$ cat src/rtl/waveform_gen_param.sv
// ---------------------------------------------------------------------------
// waveform_gen_param
//
// Multi-mode waveform generator driven by a trigger input. It can follow
// sig_in as a level, emit a one-shot pulse, run PWM gated by sig_in, or emit
// a counted burst of pulses. High/low lengths and the burst count are
// programmable at runtime and are latched when a sequence starts.
//
// Ports:
//   clk        system clock, rising edge
//   rst_n      synchronous active-low reset
//   enable     block enable; low forces IDLE and sig_out=0
//   sig_in     trigger / level input (same clock domain)
//   mode       0=FOLLOW, 1=ONESHOT, 2=PWM, 3=BURST
//   high_len   high-phase length in cycles (0 treated as 1)
//   low_len    low-phase length in cycles (0 treated as 1)
//   burst_cnt  pulses per burst (0 treated as 1)
//   sig_out    generated waveform, driven directly from a flop
//   busy       high while the sequencer is in HIGH or LOW
//   done       one-cycle pulse after a sequence completes
// ---------------------------------------------------------------------------
module waveform_gen_param #(
   parameter int unsigned CNT_W   = 8,
   parameter int unsigned BURST_W = 4
) (
   input  logic               clk,
   input  logic               rst_n,
   input  logic               enable,
   input  logic               sig_in,
   input  logic [1:0]         mode,
   input  logic [CNT_W-1:0]   high_len,
   input  logic [CNT_W-1:0]   low_len,
   input  logic [BURST_W-1:0] burst_cnt,
   output logic               sig_out,
   output logic               busy,
   output logic               done
);

   typedef enum logic [1:0] {
      ST_IDLE = 2'd0,
      ST_HIGH = 2'd1,
      ST_LOW  = 2'd2
   } state_e;

   typedef enum logic [1:0] {
      M_FOLLOW  = 2'd0,
      M_ONESHOT = 2'd1,
      M_PWM     = 2'd2,
      M_BURST   = 2'd3
   } mode_e;

   localparam logic [CNT_W-1:0]   CNT_ONE   = CNT_W'(1);
   localparam logic [BURST_W-1:0] BURST_ONE = BURST_W'(1);

   state_e               state_q,      state_d;
   mode_e                mode_q,       mode_d;
   logic [CNT_W-1:0]     high_q,       high_d;
   logic [CNT_W-1:0]     low_q,        low_d;
   logic [CNT_W-1:0]     phase_q,      phase_d;
   logic [BURST_W-1:0]   burst_left_q, burst_left_d;
   logic                 sig_dly_q,    sig_dly_d;
   logic                 sig_out_q,    sig_out_d;
   logic                 busy_q,       busy_d;
   logic                 done_q,       done_d;

   logic                 rise;
   mode_e                mode_live;
   logic [CNT_W-1:0]     high_eff;
   logic [CNT_W-1:0]     low_eff;
   logic [BURST_W-1:0]   burst_eff;

   always_comb begin
      mode_live = mode_e'(mode);
      high_eff  = (high_len  == '0) ? CNT_ONE   : high_len;
      low_eff   = (low_len   == '0) ? CNT_ONE   : low_len;
      burst_eff = (burst_cnt == '0) ? BURST_ONE : burst_cnt;
      // Edge history runs even while disabled so re-enabling with sig_in
      // already high does not look like a fresh rise.
      rise      = sig_in & ~sig_dly_q;

      state_d      = state_q;
      mode_d       = mode_q;
      high_d       = high_q;
      low_d        = low_q;
      phase_d      = phase_q;
      burst_left_d = burst_left_q;
      sig_dly_d    = sig_in;
      done_d       = 1'b0;

      if (!enable) begin
         state_d      = ST_IDLE;
         phase_d      = '0;
         burst_left_d = '0;
      end else begin
         case (state_q)
            ST_IDLE: begin
               if (rise && (mode_live != M_FOLLOW)) begin
                  mode_d       = mode_live;
                  high_d       = high_eff;
                  low_d        = low_eff;
                  phase_d      = high_eff - CNT_ONE;
                  burst_left_d = burst_eff - BURST_ONE;
                  state_d      = ST_HIGH;
               end
            end
            ST_HIGH: begin
               if (phase_q == '0) begin
                  if (mode_q == M_ONESHOT) begin
                     state_d = ST_IDLE;
                     done_d  = 1'b1;
                  end else begin
                     state_d = ST_LOW;
                     phase_d = low_q - CNT_ONE;
                  end
               end else begin
                  phase_d = phase_q - CNT_ONE;
               end
            end
            ST_LOW: begin
               if (phase_q == '0) begin
                  state_d = ST_IDLE;
                  done_d  = 1'b1;
                  // PWM samples the gate only at the period boundary, so a
                  // fall mid-period lets the current period finish.
                  if ((mode_q == M_PWM) && sig_in) begin
                     state_d = ST_HIGH;
                     phase_d = high_q - CNT_ONE;
                     done_d  = 1'b0;
                  end else if ((mode_q == M_BURST) && (burst_left_q != '0)) begin
                     state_d      = ST_HIGH;
                     phase_d      = high_q - CNT_ONE;
                     burst_left_d = burst_left_q - BURST_ONE;
                     done_d       = 1'b0;
                  end
               end else begin
                  phase_d = phase_q - CNT_ONE;
               end
            end
            default: begin
               state_d = ST_IDLE;
            end
         endcase
      end

      // Outputs are computed from the next state so they register together
      // with it; FOLLOW only applies while no sequence is active.
      if (!enable) begin
         sig_out_d = 1'b0;
      end else if (state_d == ST_IDLE) begin
         sig_out_d = (mode_live == M_FOLLOW) ? sig_in : 1'b0;
      end else begin
         sig_out_d = (state_d == ST_HIGH);
      end
      busy_d = (state_d != ST_IDLE);
   end

   always_ff @(posedge clk) begin
      if (!rst_n) begin
         state_q      <= ST_IDLE;
         mode_q       <= M_FOLLOW;
         high_q       <= '0;
         low_q        <= '0;
         phase_q      <= '0;
         burst_left_q <= '0;
         sig_dly_q    <= 1'b0;
         sig_out_q    <= 1'b0;
         busy_q       <= 1'b0;
         done_q       <= 1'b0;
      end else begin
         state_q      <= state_d;
         mode_q       <= mode_d;
         high_q       <= high_d;
         low_q        <= low_d;
         phase_q      <= phase_d;
         burst_left_q <= burst_left_d;
         sig_dly_q    <= sig_dly_d;
         sig_out_q    <= sig_out_d;
         busy_q       <= busy_d;
         done_q       <= done_d;
      end
   end

   assign sig_out = sig_out_q;
   assign busy    = busy_q;
   assign done    = done_q;

endmodule
$ cat config.mk
export PLATFORM = ihp-sg13g2
export DESIGN_NAME = waveform_gen_param
export DESIGN_NICKNAME = d
export VERILOG_FILES = /design/src/rtl/waveform_gen_param.sv
export SDC_FILE = /design/constraint.sdc
export NUM_CORES = 1
export LEC_CHECK = 0
export BUFFER_PORTS_ARGS = -buffer_cell sg13g2_buf_2
export CAP_MARGIN = 20
export CORE_MARGIN = 20
export CORE_UTILIZATION = 59
export DETAILED_ROUTE_END_ITERATION = 10
export PLACE_DENSITY = 0.9
export SKIP_CTS_REPAIR_TIMING = 1
export SLEW_MARGIN = 40
export SYNTH_ARGS = -nofsm -noshare
export SYNTH_HDL_FRONTEND = slang
export SYNTH_SLANG_ARGS = --single-unit
export TNS_END_PERCENT = 5
$ cat constraint.sdc
create_clock -name clk -period 1.6 [get_ports clk]
set_input_delay 0.24 -clock clk [delete_from_list [all_inputs] [get_ports clk]]
set_output_delay 0.24 -clock clk [all_outputs]
set_load 0.1 [all_outputs]
Word level (Yosys, flattened, before mapping)
Index checks and enable logic that the tools add are counted.

Reduce and logical (&&, ||, !) cells: 19. Add/sub/neg operators: 6. Bitwise gates (word level): 2. Muxes and demuxes: 31. Eq/ne operators: 12.

Operators by type and width (count): 8-bit 2-to-1 mux (8); 8-bit by 1-bit subtractor with 8-bit output (second input constant) (4); 8-bit logical NOT (3); 8-bit one-hot mux with 3 select lines (1); 4-bit 2-to-1 mux (5); 2-bit 2-to-1 mux (5); 1-bit 2-to-1 mux (9); 2-bit inequality test (second input constant) (4); 4-bit one-hot mux with 2 select lines (1); 4-bit by 1-bit subtractor with 4-bit output (second input constant) (2); 2-bit by 1-bit == test with 1-bit output (second input constant) (3); 2-bit == test (second input constant) (3); 2-bit logical NOT (3); 2-bit one-hot mux with 3 select lines (1); 2-bit nonzero test (3); 5-bit AND reduction (1); 4-bit logical NOT (1); 4-bit inequality test (second input constant) (1); 4-bit AND reduction (1); 4-bit nonzero test (1); 1-bit logical AND (3); 3-bit inequality test (second input constant) (1); 3-bit AND reduction (1); 3-bit nonzero test (1); other kinds (4) (4).

Register bits after elaboration: 36. Input port bits: 26. Output and inout bits: 3.

Logic depth before layout (Yosys ltp)
Gate-level depths: netlist of run 1.

Word-level depth: 9. Mapped depth: 7. Gate-level depth less buffers: 5.

Least setup slack after synthesis of run 1
Ideal clock, no wire load.

Path kind: register to register. From: reg phase_q[0]. To: reg phase_q[0]. Arrival: 1.013 ns. Period minus slack after synthesis: 1.152 ns. Buffers on the path: 1. Stages on the path, launching flop included: 7. Slack: 0.448 ns. Library setup time: 0.139 ns. Path through: dfrbpq_1 -> nor4_2 -> and3_1 -> a21o_2 -> buf_8 -> a221oi_1 -> a221oi_1.

Longest elaborated chain between the ends: 3. Elaborated cells on any way between the ends: 8. Those cells by class: 1 x add/sub; 2 x eq/ne; 3 x mux; 2 x reduce/logical.

Ends and longest elaborated chain: start: declaration (line 59) `logic [CNT_W-1:0] phase_q, phase_d;`; start signal: assignment (line 174) `phase_q <= phase_d;`; 8-bit by 1-bit subtractor with 8-bit output / 8-bit logical NOT (equally long branches); 8-bit 2-to-1 mux, or another cell as far along (line 120) `if (phase_q == '0) begin`; 8-bit one-hot mux with 3 select lines / 4-bit AND reduction (equally long branches).

Parallel ways exist; a longest one is shown, timed or not. A chain may end at the register's enable or synchronous reset.

Worst setup path in the final report of run 1
From: reg phase_q[0]. To: reg phase_q[1].

The elaborated chain is that of the path after synthesis.

==> results of run 1 <==
## final cells by class
class / count / area share
Timing Repair Buffer: 44 / 0.0729
Inverter: 10 / 0.0106
Sequential cell: 36 / 0.344
Clock buffer: 9 / 0.0255
Multi-Input combinational cell: 223 / 0.492
Tie cell: 36 / 0.0510
Clock inverter: 4 / 0.00425
## cell usage after synthesis
cell / count / area, µm²
dfrbpq_1: 36 / 1760
a221oi_1: 22 / 319
a21oi_1: 21 / 191
o21ai_1: 20 / 181
and2_1: 19 / 172
mux2_1: 18 / 327
nor2_1: 14 / 102
nand2_1: 12 / 87.1
inv_1: 10 / 54.4
nor3_1: 10 / 90.7
xnor2_1: 9 / 131
nand3_1: 8 / 72.6
a22oi_1: 7 / 75.9
nand2b_1: 7 / 63.5
nor4_1: 7 / 76.2
or2_1: 6 / 54.4
or3_1: 6 / 76.2
buf_1: 5 / 36.3
nor2b_1: 5 / 45.4
xor2_1: 5 / 72.6
buf_4: 4 / 58.1
or4_1: 4 / 58.1
nand3b_1: 3 / 38.1
nor4_2: 3 / 65.3
a21o_1: 2 / 25.4
and3_1: 2 / 25.4
buf_8: 2 / 47.2
nand2_2: 2 / 21.8
nor3_2: 2 / 32.7
a21o_2: 1 / 14.5
a21oi_2: 1 / 14.5
and4_1: 1 / 14.5
buf_2: 1 / 9.07
nand2b_2: 1 / 14.5
nand4_1: 1 / 10.9
nor2_2: 1 / 10.9
nor2b_2: 1 / 12.7
or2_2: 1 / 10.9
or3_2: 1 / 14.5
tiehi: 1 / 7.26
## path summary, 6_finish.rpt
check                          startpoint                           end  slack, ns
min                                sig_in          sig_dly_q$_SDFF_PN0_       0.19
min reg2reg  burst_left_q[3]$_SDFFE_PN0P_  burst_left_q[3]$_SDFFE_PN0P_       0.31
max               phase_q[0]$_SDFFE_PN0P_       phase_q[1]$_SDFFE_PN0P_       0.23
max reg2reg       phase_q[0]$_SDFFE_PN0P_       phase_q[1]$_SDFFE_PN0P_       0.23
## cell usage in the layout, fill, tap and decap left out, types with 2 or more instances in the layout
cell	synthesis	final
nor2_1	14	14
nor4_2	3	3
nor2b_1	5	5
nor3_2	2	2
nand2b_1	7	7
a221oi_1	22	22
tiehi	1	36
nor3_1	10	10
a21o_1	2	2
inv_1	10	14
nor4_1	7	7
buf_4	4	9
and3_1	2	2
or4_1	4	4
or2_1	6	6
nand2_1	12	12
buf_1	5	14
buf_2	1	30
o21ai_1	20	20
nand3b_1	3	3
xnor2_1	9	9
or3_1	6	6
a21oi_1	21	21
and2_1	19	19
xor2_1	5	5
nand3_1	8	8
nand2_2	2	2
dfrbpq_1	36	36
a22oi_1	7	7
mux2_1	18	18
## layer usage
| metal | GRT usage | vias up | share of wire |
|---|---|---|---|
| Metal5 | 0 | - | 0.0019 |
| Metal4 | 0.00500 | 2 | 0.069 |
| Metal3 | 0.115 | 117 | 0.41 |
| Metal2 | 0.208 | 1058 | 0.52 |
| Metal1 | - | 1199 | - |
## stage by stage
step | worst slack (ns) | std cells | util | power (mW) | hold slack (ns)
3_5_place_dp | 0.242 | 349 | 0.689 | 1.60 | 0.301
5_1_grt | 0.177 | 362 | 0.710 | 2.10 | 0.154
6_report | 0.235 | 362 | 0.710 | 2.02 | 0.186
3_3_place_gp | 0.333 | 349 | 0.689 | 1.59 | 0.296
4_1_cts | 0.264 | 362 | 0.710 | 2.02 | 0.172
2_1_floorplan | 0.448 | 317 | - | 1.52 | 0.279
## sequential cells by signal, summed over array words and instances, names as in the netlist
| signal | count |
|---|---|
| sig_dly_q | 1 |
| done | 1 |
| phase_q | 8 |
| low_q | 8 |
| state_q | 2 |
| burst_left_q | 4 |
| mode_q | 2 |
| high_q | 8 |
| busy | 1 |
| sig_out | 1 |
## where the power goes
group | total [mW] | internal [mW] | switching [mW]
Combinational | 0.305 | 0.130 | 0.175
Clock | 0.425 | 0.213 | 0.211
Sequential | 1.29 | 1.26 | 0.0264
## logic make-up (layout without fill, tap and decap cells)
| family | Yosys count | after routing |
|---|---|---|
| simple gates | 117 | 117 |
| compound gates | 74 | 74 |
| flops | 36 | 36 |
| buf+inv | 22 | 67 |
| mux | 18 | 18 |
| xor+xnor | 14 | 14 |
| other cells | 1 | 36 |
## critical path: stages (launching register included)
cell      delay, ns
dfrbpq_1       0.24
or4_1          0.35
nor3_2         0.15
or2_2          0.16
a221oi_1       0.12
a221oi_1       0.18
==> flow_summary.json, run 1 <==
{
  "antenna_found_initial": 0,
  "synth_comb_area_leader": "simple AND/OR/NAND/NOR gates",
  "hold_viol": 0,
  "dr_wl_metal4_um": 602,
  "yosysSeqAreaShare": 0.392,
  "leakage_nw": 155,
  "track_usage": 0.0788,
  "layout.nets": 386,
  "yosys_warnings": 1,
  "clk_latency_ns": 0.23,
  "layout-area-overhead-vs-synth_pct": 14.0,
  "required_ns": 1.67,
  "maxSlewViolCount": 0,
  "pin_count": 29,
  "synth_compound_area_frac": 0.183,
  "dp_hpwl_um": 6970,
  "clk_pin_slew_ns": 0.04,
  "wl_per_cell_um": 24.2,
  "reg2reg_depth": 5,
  "drv_fanout": 0,
  "multi_input_area_um2": 2520,
  "drt_iter0_drc": 117,
  "htree_levels": 3,
  "synthXorXnorAreaFrac": 0.0452,
  "syn_avg_cell_area_um2": 15.9,
  "grt_max_degree": 9,
  "grt_pass1_vias": 2351,
  "dr.pass1.iters": 4,
  "die-height_um": 127,
  "ys_types": 40,
  "n_antenna_cell": 0,
  "muxShareOfSynthArea": 0.0726,
  "power_density_nw_per_um2": 393,
  "routedLengthmetal2_um": 4550,
  "max_freq_ghz": 0.732,
  "nFillCells": 351,
  "dieWidth_um": 127,
  "drcViolationCount": 0,
  "cts-root-buf": "buf_4",
  "core_area_um2": 7220,
  "period_minus_slack_ns": 1.37,
  "status": "finished clean",
  "clock_path_buffers": 2,
  "arrival_ns": 1.44,
  "tightest_slew_ns": 0.299,
  "cap_violations": 0,
  "min_path_cells": 2,
  "grt_overflow_total": 0,
  "routed-wl-metal3_um": 3600,
  "routabilityCongestion": 0.503,
  "cts_tree": "built",
  "synth_area_um2": 4500,
  "seq_area_um2": 1760,
  "grt_pass1_wl_um": 14100,
  "floorplan.rows": 22,
  "cp-end-kind": "register",
  "slew-limit-headroom": 0.881,
  "nWellTaps": 0,
  "synth_seq_cells": 36,
  "place_area_um2": 4980,
  "clock-sinks": 36,
  "synth_cells": 282,
  "viasPerCell": 6.56,
  "ir_drop_mv": 3.85,
  "start_util": 0.623,
  "crit_type": "register to register",
  "ant_nets": 0,
  "period_share": 0.853,
  "numCtsBuffers": 9,
  "cp_max_fo": 7,
  "synthSimpleGateAreaFrac": 0.260,
  "totalWireLength_um": 8770,
  "setup_viol": 0,
  "clock_skew_ns": 0.00419,
  "fin_area_um2": 5130,
  "dieArea_um2": 16200,
  "fin_tns_setup_ns": 0,
  "startpoint_type": "register",
  "holdCritPathClass": "input pin to register",
  "grt_setup_unrepaired": "no",
  "num_vias": 2376,
  "drive_gt1_frac": 0.146,
  "io_buffers": 28
}
Power figures use the tool's default switching activity.
==> inputs of run 2 (changes only) <==
--- a/config.mk
+++ b/config.mk
@@ -8,9 +8,10 @@
 export BUFFER_PORTS_ARGS = -buffer_cell sg13g2_buf_2
 export CAP_MARGIN = 20
 export CORE_MARGIN = 20
-export CORE_UTILIZATION = 59
+export CORE_UTILIZATION = 64
 export DETAILED_ROUTE_END_ITERATION = 10
-export PLACE_DENSITY = 0.9
+export PLACE_DENSITY = 0.95
+export RECOVER_POWER = 25
 export SKIP_CTS_REPAIR_TIMING = 1
 export SLEW_MARGIN = 40
 export SYNTH_ARGS = -nofsm -noshare
==> constraint.sdc (replaced) <==
create_clock -name clk -period 1.7 [get_ports clk]
set_input_delay 0.255 -clock clk [delete_from_list [all_inputs] [get_ports clk]]
set_output_delay 0.255 -clock clk [all_outputs]
set_load 0.1 [all_outputs]
==> run 2 against run 1 <==
Final area shrank 0.64%. Core utilization grew 5.9 points. Register-to-register slack gained 0.11 ns. Worst setup slack gained 0.11 ns. Die area shrank 5.4%. Clock power shrank 6.1%. Clock-buffer cell count is the same. Hold slack gained 0.022 ns. Global-route usage grew 0.68 points. Sequential cell count is the same. Largest cell class unchanged. Highest routed layer unchanged.
==> flow_summary.json, run 2 (synthesized netlist as in run 1, its figures left out) <==
{
  "status": "finished clean",
  "n_antenna_cell": 0,
  "routabilityCongestion": 0.535,
  "finalWorstSetupSlack_ns": 0.341,
  "maxSlewViolCount": 0,
  "totalWireLength_um": 9110,
  "reg.largest.list": "high_q x8, low_q x8, phase_q x8",
  "layout.nets": 383,
  "clk_pin_slew_ns": 0.04,
  "wl_per_cell_um": 25.4,
  "setup_viol": 0,
  "die-height_um": 124,
  "ir_drop_mv": 4.99,
  "period_share": 0.800,
  "layout_common_cells": "dfrbpq_1, tiehi, buf_2, a221oi_1, a21oi_1",
  "grt_pass1_vias": 2426,
  "combPwrFrac": 0.151,
  "internal_power_mw": 1.51,
  "io_buffers": 28,
  "fin_area_um2": 5090,
  "crit_type": "register to register",
  "switchingPower_mw": 0.391,
  "cap_violations": 0,
  "floorplan.rows": 21,
  "max_freq_ghz": 0.736,
  "cp-end-kind": "register",
  "grt_max_degree": 9,
  "cts-root-buf": "buf_4",
  "dp_slack_ns": 0.372,
  "crit_slowest_cell": "nor4_2",
  "total_power_mw": 1.90,
  "holdCritPathClass": "input pin to register",
  "reg2reg_depth": 5,
  "grt_pass1_wl_um": 15000,
  "cts_tree": "built",
  "nWellTaps": 0,
  "period_minus_slack_ns": 1.36,
  "pin_count": 29,
  "clock_skew_ns": 0.00633,
  "power_density_nw_per_um2": 372,
  "cp_cell_sequence": "nor4_2, a21oi_1, a21oi_2, o21ai_1, a221oi_1",
  "stdcell_count": 359,
  "whs_ns": 0.209,
  "drcViolationCount": 0,
  "drive_gt1_frac": 0.131,
  "grt_setup_unrepaired": "no",
  "clockPowerShare": 0.210,
  "power_frac_seq": 0.639,
  "arrival_ns": 1.45,
  "required_ns": 1.79,
  "cp_max_fo": 7,
  "dieWidth_um": 124,
  "tightest_slew_ns": 0.418,
  "cpPeakStageDelay_ns": 0.33,
  "leakage_nw": 121,
  "hold_viol": 0,
  "numCtsBuffers": 9,
  "switching_share": 0.206,
  "start_util": 0.678,
  "ant_nets": 0,
  "dp_hpwl_um": 6860,
  "drv_fanout": 0,
  "dr.pass1.iters": 4,
  "slew-limit-headroom": 0.833,
  "dieArea_um2": 15300,
  "grt_overflow_total": 0,
  "layout-area-overhead-vs-synth_pct": 13.3,
  "dp_cells": 346,
  "viasPerCell": 6.71,
  "drt_iter0_drc": 121,
  "track_usage": 0.0856,
  "fin_util": 0.768,
  "clk_latency_ns": 0.22,
  "antenna_found_initial": 0,
  "clock-sinks": 36,
  "place_area_um2": 4950,
  "htree_levels": 3,
  "min_path_cells": 2,
  "clock_path_buffers": 2,
  "core_area_um2": 6630,
  "startpoint_type": "register",
  "fin_tns_setup_ns": 0,
  "num_vias": 2409
}
## run 2: worst max-delay path: cells and delay by family, from the launching register on
| family | cells | cell delay (ns) |
|---|---|---|
| simple gates | 1 | 0.33 |
| flops | 1 | 0.24 |
| compound gates | 4 | 0.66 |
## run 2: power groups by stage
stage	clock network, mW	registers (mW)	logic (mW)
CTS	0.413	1.21	0.281
global route	0.442	1.21	0.314
floorplan	0	1.22	0.205
global placement	0	1.22	0.269
finish	0.399	1.21	0.286
detailed placement	0	1.22	0.276
## run 2: final timing paths
path	start	end	slack, ns
setup / recovery	phase_q[0]$_SDFFE_PN0P_	burst_left_q[0]$_SDFFE_PN0P_	0.34
hold / removal	sig_in	sig_dly_q$_SDFF_PN0_	0.21
setup reg to reg	phase_q[0]$_SDFFE_PN0P_	burst_left_q[0]$_SDFFE_PN0P_	0.34
hold reg to reg	burst_left_q[3]$_SDFFE_PN0P_	burst_left_q[3]$_SDFFE_PN0P_	0.31
## run 2: cell type report
class / instances / area, µm²
fillers: 297 / 1530
repair buffers: 41 / 341
clock buffers: 9 / 131
multi-input cells: 223 / 2520
inverters: 10 / 54.4
tie cells: 36 / 261
flip-flops and latches: 36 / 1760
clock inverters: 4 / 21.8
## run 2: metal layers
layer   wire [µm]  GRT usage  vias to the layer above
Metal1          -          -                     1189
Metal5         42          0                        -
Metal3       3590      0.118                      129
Metal4        896     0.0112                        3
Metal2       4580      0.229                     1088
==> inputs of run 3 (changes only) <==
--- a/config.mk
+++ b/config.mk
@@ -8,9 +8,9 @@
 export BUFFER_PORTS_ARGS = -buffer_cell sg13g2_buf_2
 export CAP_MARGIN = 20
 export CORE_MARGIN = 20
-export CORE_UTILIZATION = 64
+export CORE_UTILIZATION = 59
 export DETAILED_ROUTE_END_ITERATION = 10
-export PLACE_DENSITY = 0.95
+export PLACE_DENSITY = 0.9
 export RECOVER_POWER = 25
 export SKIP_CTS_REPAIR_TIMING = 1
 export SLEW_MARGIN = 40
==> constraint.sdc (replaced) <==
create_clock -name clk -period 1.43 [get_ports clk]
set_input_delay 0.2145 -clock clk [delete_from_list [all_inputs] [get_ports clk]]
set_output_delay 0.2145 -clock clk [all_outputs]
set_load 0.1 [all_outputs]
==> run 3 against run 2 <==
Die area grew 5.7%. Critical path type unchanged. Cell count is 1.1% higher. Via count decreased by 2.4%. Hold slack got worse by 0.047 ns. Largest cell class unchanged. Global-route usage is 0.77 points lower. Clock power increased by 18%. Total power is 19% higher. Register-to-register slack got worse by 0.23 ns. Critical path depth did not move.
==> flow_summary.json, run 3 (synthesized netlist as in run 1, its figures left out) <==
{
  "clk_pin_slew_ns": 0.04,
  "reg.largest.list": "high_q x8, low_q x8, phase_q x8",
  "power_frac_seq": 0.639,
  "fin_util": 0.710,
  "place_area_um2": 4980,
  "multi_input_area_um2": 2520,
  "floorplan.rows": 22,
  "crit_path_frequent_cell": "a221oi_1",
  "start_util": 0.623,
  "layout_common_cells": "dfrbpq_1, tiehi, buf_2, a221oi_1, a21oi_1",
  "fin_tns_setup_ns": 0,
  "period_minus_slack_ns": 1.32,
  "critPathLaunch": "phase_q[7]$_SDFFE_PN0P_",
  "grt_max_degree": 9,
  "core_area_um2": 7220,
  "routed-wl-metal3_um": 3500,
  "crit_type": "register to register",
  "dieWidth_um": 127,
  "ir_drop_mv": 7.43,
  "grt_overflow_total": 0,
  "fin_area_um2": 5130,
  "die-height_um": 127,
  "ant_nets": 0,
  "seq_area_um2": 1760,
  "drt_iter0_drc": 175,
  "n_antenna_cell": 0,
  "hold_viol": 0,
  "r2r_start": "phase_q[7]$_SDFFE_PN0P_",
  "track_usage": 0.0779,
  "startpoint_type": "register",
  "dieArea_um2": 16200,
  "grt_pass1_wl_um": 13900,
  "numCtsBuffers": 9,
  "finalWorstSetupSlack_ns": 0.111,
  "cp_max_fo": 7,
  "cp-end-kind": "register",
  "internal_power_mw": 1.80,
  "crit_slowest_cell": "nor4_1",
  "clock_path_buffers": 2,
  "htree_levels": 3,
  "grt_pass1_vias": 2280,
  "io_buffers": 28,
  "max_freq_ghz": 0.758,
  "setup_viol": 0,
  "required_ns": 1.51,
  "clk_latency_ns": 0.22,
  "wl_per_cell_um": 23.6,
  "cts_tree": "built",
  "tightest_slew_ns": 0.419,
  "arrival_ns": 1.40,
  "cp_cell_sequence": "nor4_1, and3_1, a21o_2, a221oi_1, a221oi_1",
  "switchingPower_mw": 0.456,
  "hold_path.startpoint": "sig_in",
  "holdCritPathClass": "input pin to register",
  "dr_wl_metal4_um": 543,
  "total_power_mw": 2.25,
  "leakage_nw": 152,
  "routabilityCongestion": 0.522,
  "drcViolationCount": 0,
  "cap_violations": 0,
  "period_share": 0.923,
  "clockPowerShare": 0.208,
  "switching_share": 0.203,
  "antenna_found_initial": 0,
  "highest_layer": "Metal5",
  "pin_count": 29,
  "layout.nets": 387,
  "dp_slack_ns": 0.157,
  "nWellTaps": 0,
  "drv_fanout": 0,
  "layout-area-overhead-vs-synth_pct": 14.0,
  "status": "finished clean",
  "clock-sinks": 36,
  "clock_skew_ns": 0.00291,
  "power_density_nw_per_um2": 439,
  "drive_gt1_frac": 0.135,
  "cts-root-buf": "buf_4",
  "grt_setup_unrepaired": "no",
  "cpPeakStageDelay_ns": 0.34,
  "combPwrFrac": 0.152,
  "nFillCells": 364,
  "slew-limit-headroom": 0.833,
  "viasPerCell": 6.48,
  "dp_hpwl_um": 6840,
  "totalWireLength_um": 8560,
  "num_vias": 2352,
  "dr.pass1.iters": 4,
  "maxSlewViolCount": 0,
  "routedLengthmetal2_um": 4490
}
[run 3: cell count changes in the layout (fill, tap and decap cells not counted), sizes merged]
cell and delta:
buf +4
[run 3: worst max-delay path, delay by kind of cell, from the launching register on]
family,cells,cell delay [ns]
flops,1,0.22
simple gates,2,0.56
compound gates,3,0.39
[run 3: path summary, 6_finish.rpt]
check                                      end  slack, ns  cells after the start
setup / recovery       phase_q[4]$_SDFFE_PN0P_       0.11                      5
setup reg to reg       phase_q[4]$_SDFFE_PN0P_       0.11                      5
hold / removal            sig_dly_q$_SDFF_PN0_       0.16                      2
hold reg to reg   burst_left_q[3]$_SDFFE_PN0P_       0.31                      2
[run 3: per-layer routing]
layer | track usage | vias to the layer above
Metal5 | 0 | -
Metal4 | 0 | 2
Metal3 | 0.110 | 98
Metal2 | 0.215 | 1052
Metal1 | - | 1200
[run 3: layout make-up]
type / count / share of cell area
Clock buffer: 9 / 0.0255
Tie cell: 36 / 0.0510
Inverter: 10 / 0.0106
Clock inverter: 4 / 0.00425
Sequential cell: 36 / 0.344
Multi-Input combinational cell: 223 / 0.492
Timing Repair Buffer: 45 / 0.0729
[run 3: metrics by stage]
stage	std cells	hold slack, ns
after floorplan	317	0.279
after global placement	350	0.292
after detailed placement	350	0.298
after CTS	363	0.149
after global routing	363	0.144
final	363	0.161
[run 3: power groups by stage]
stage	clock network [mW]	registers, mW	logic (mW)
finish	0.469	1.44	0.343
global route	0.525	1.44	0.377
CTS	0.484	1.44	0.340
detailed placement	0	1.45	0.338
global placement	0	1.45	0.329
floorplan	0	1.45	0.244
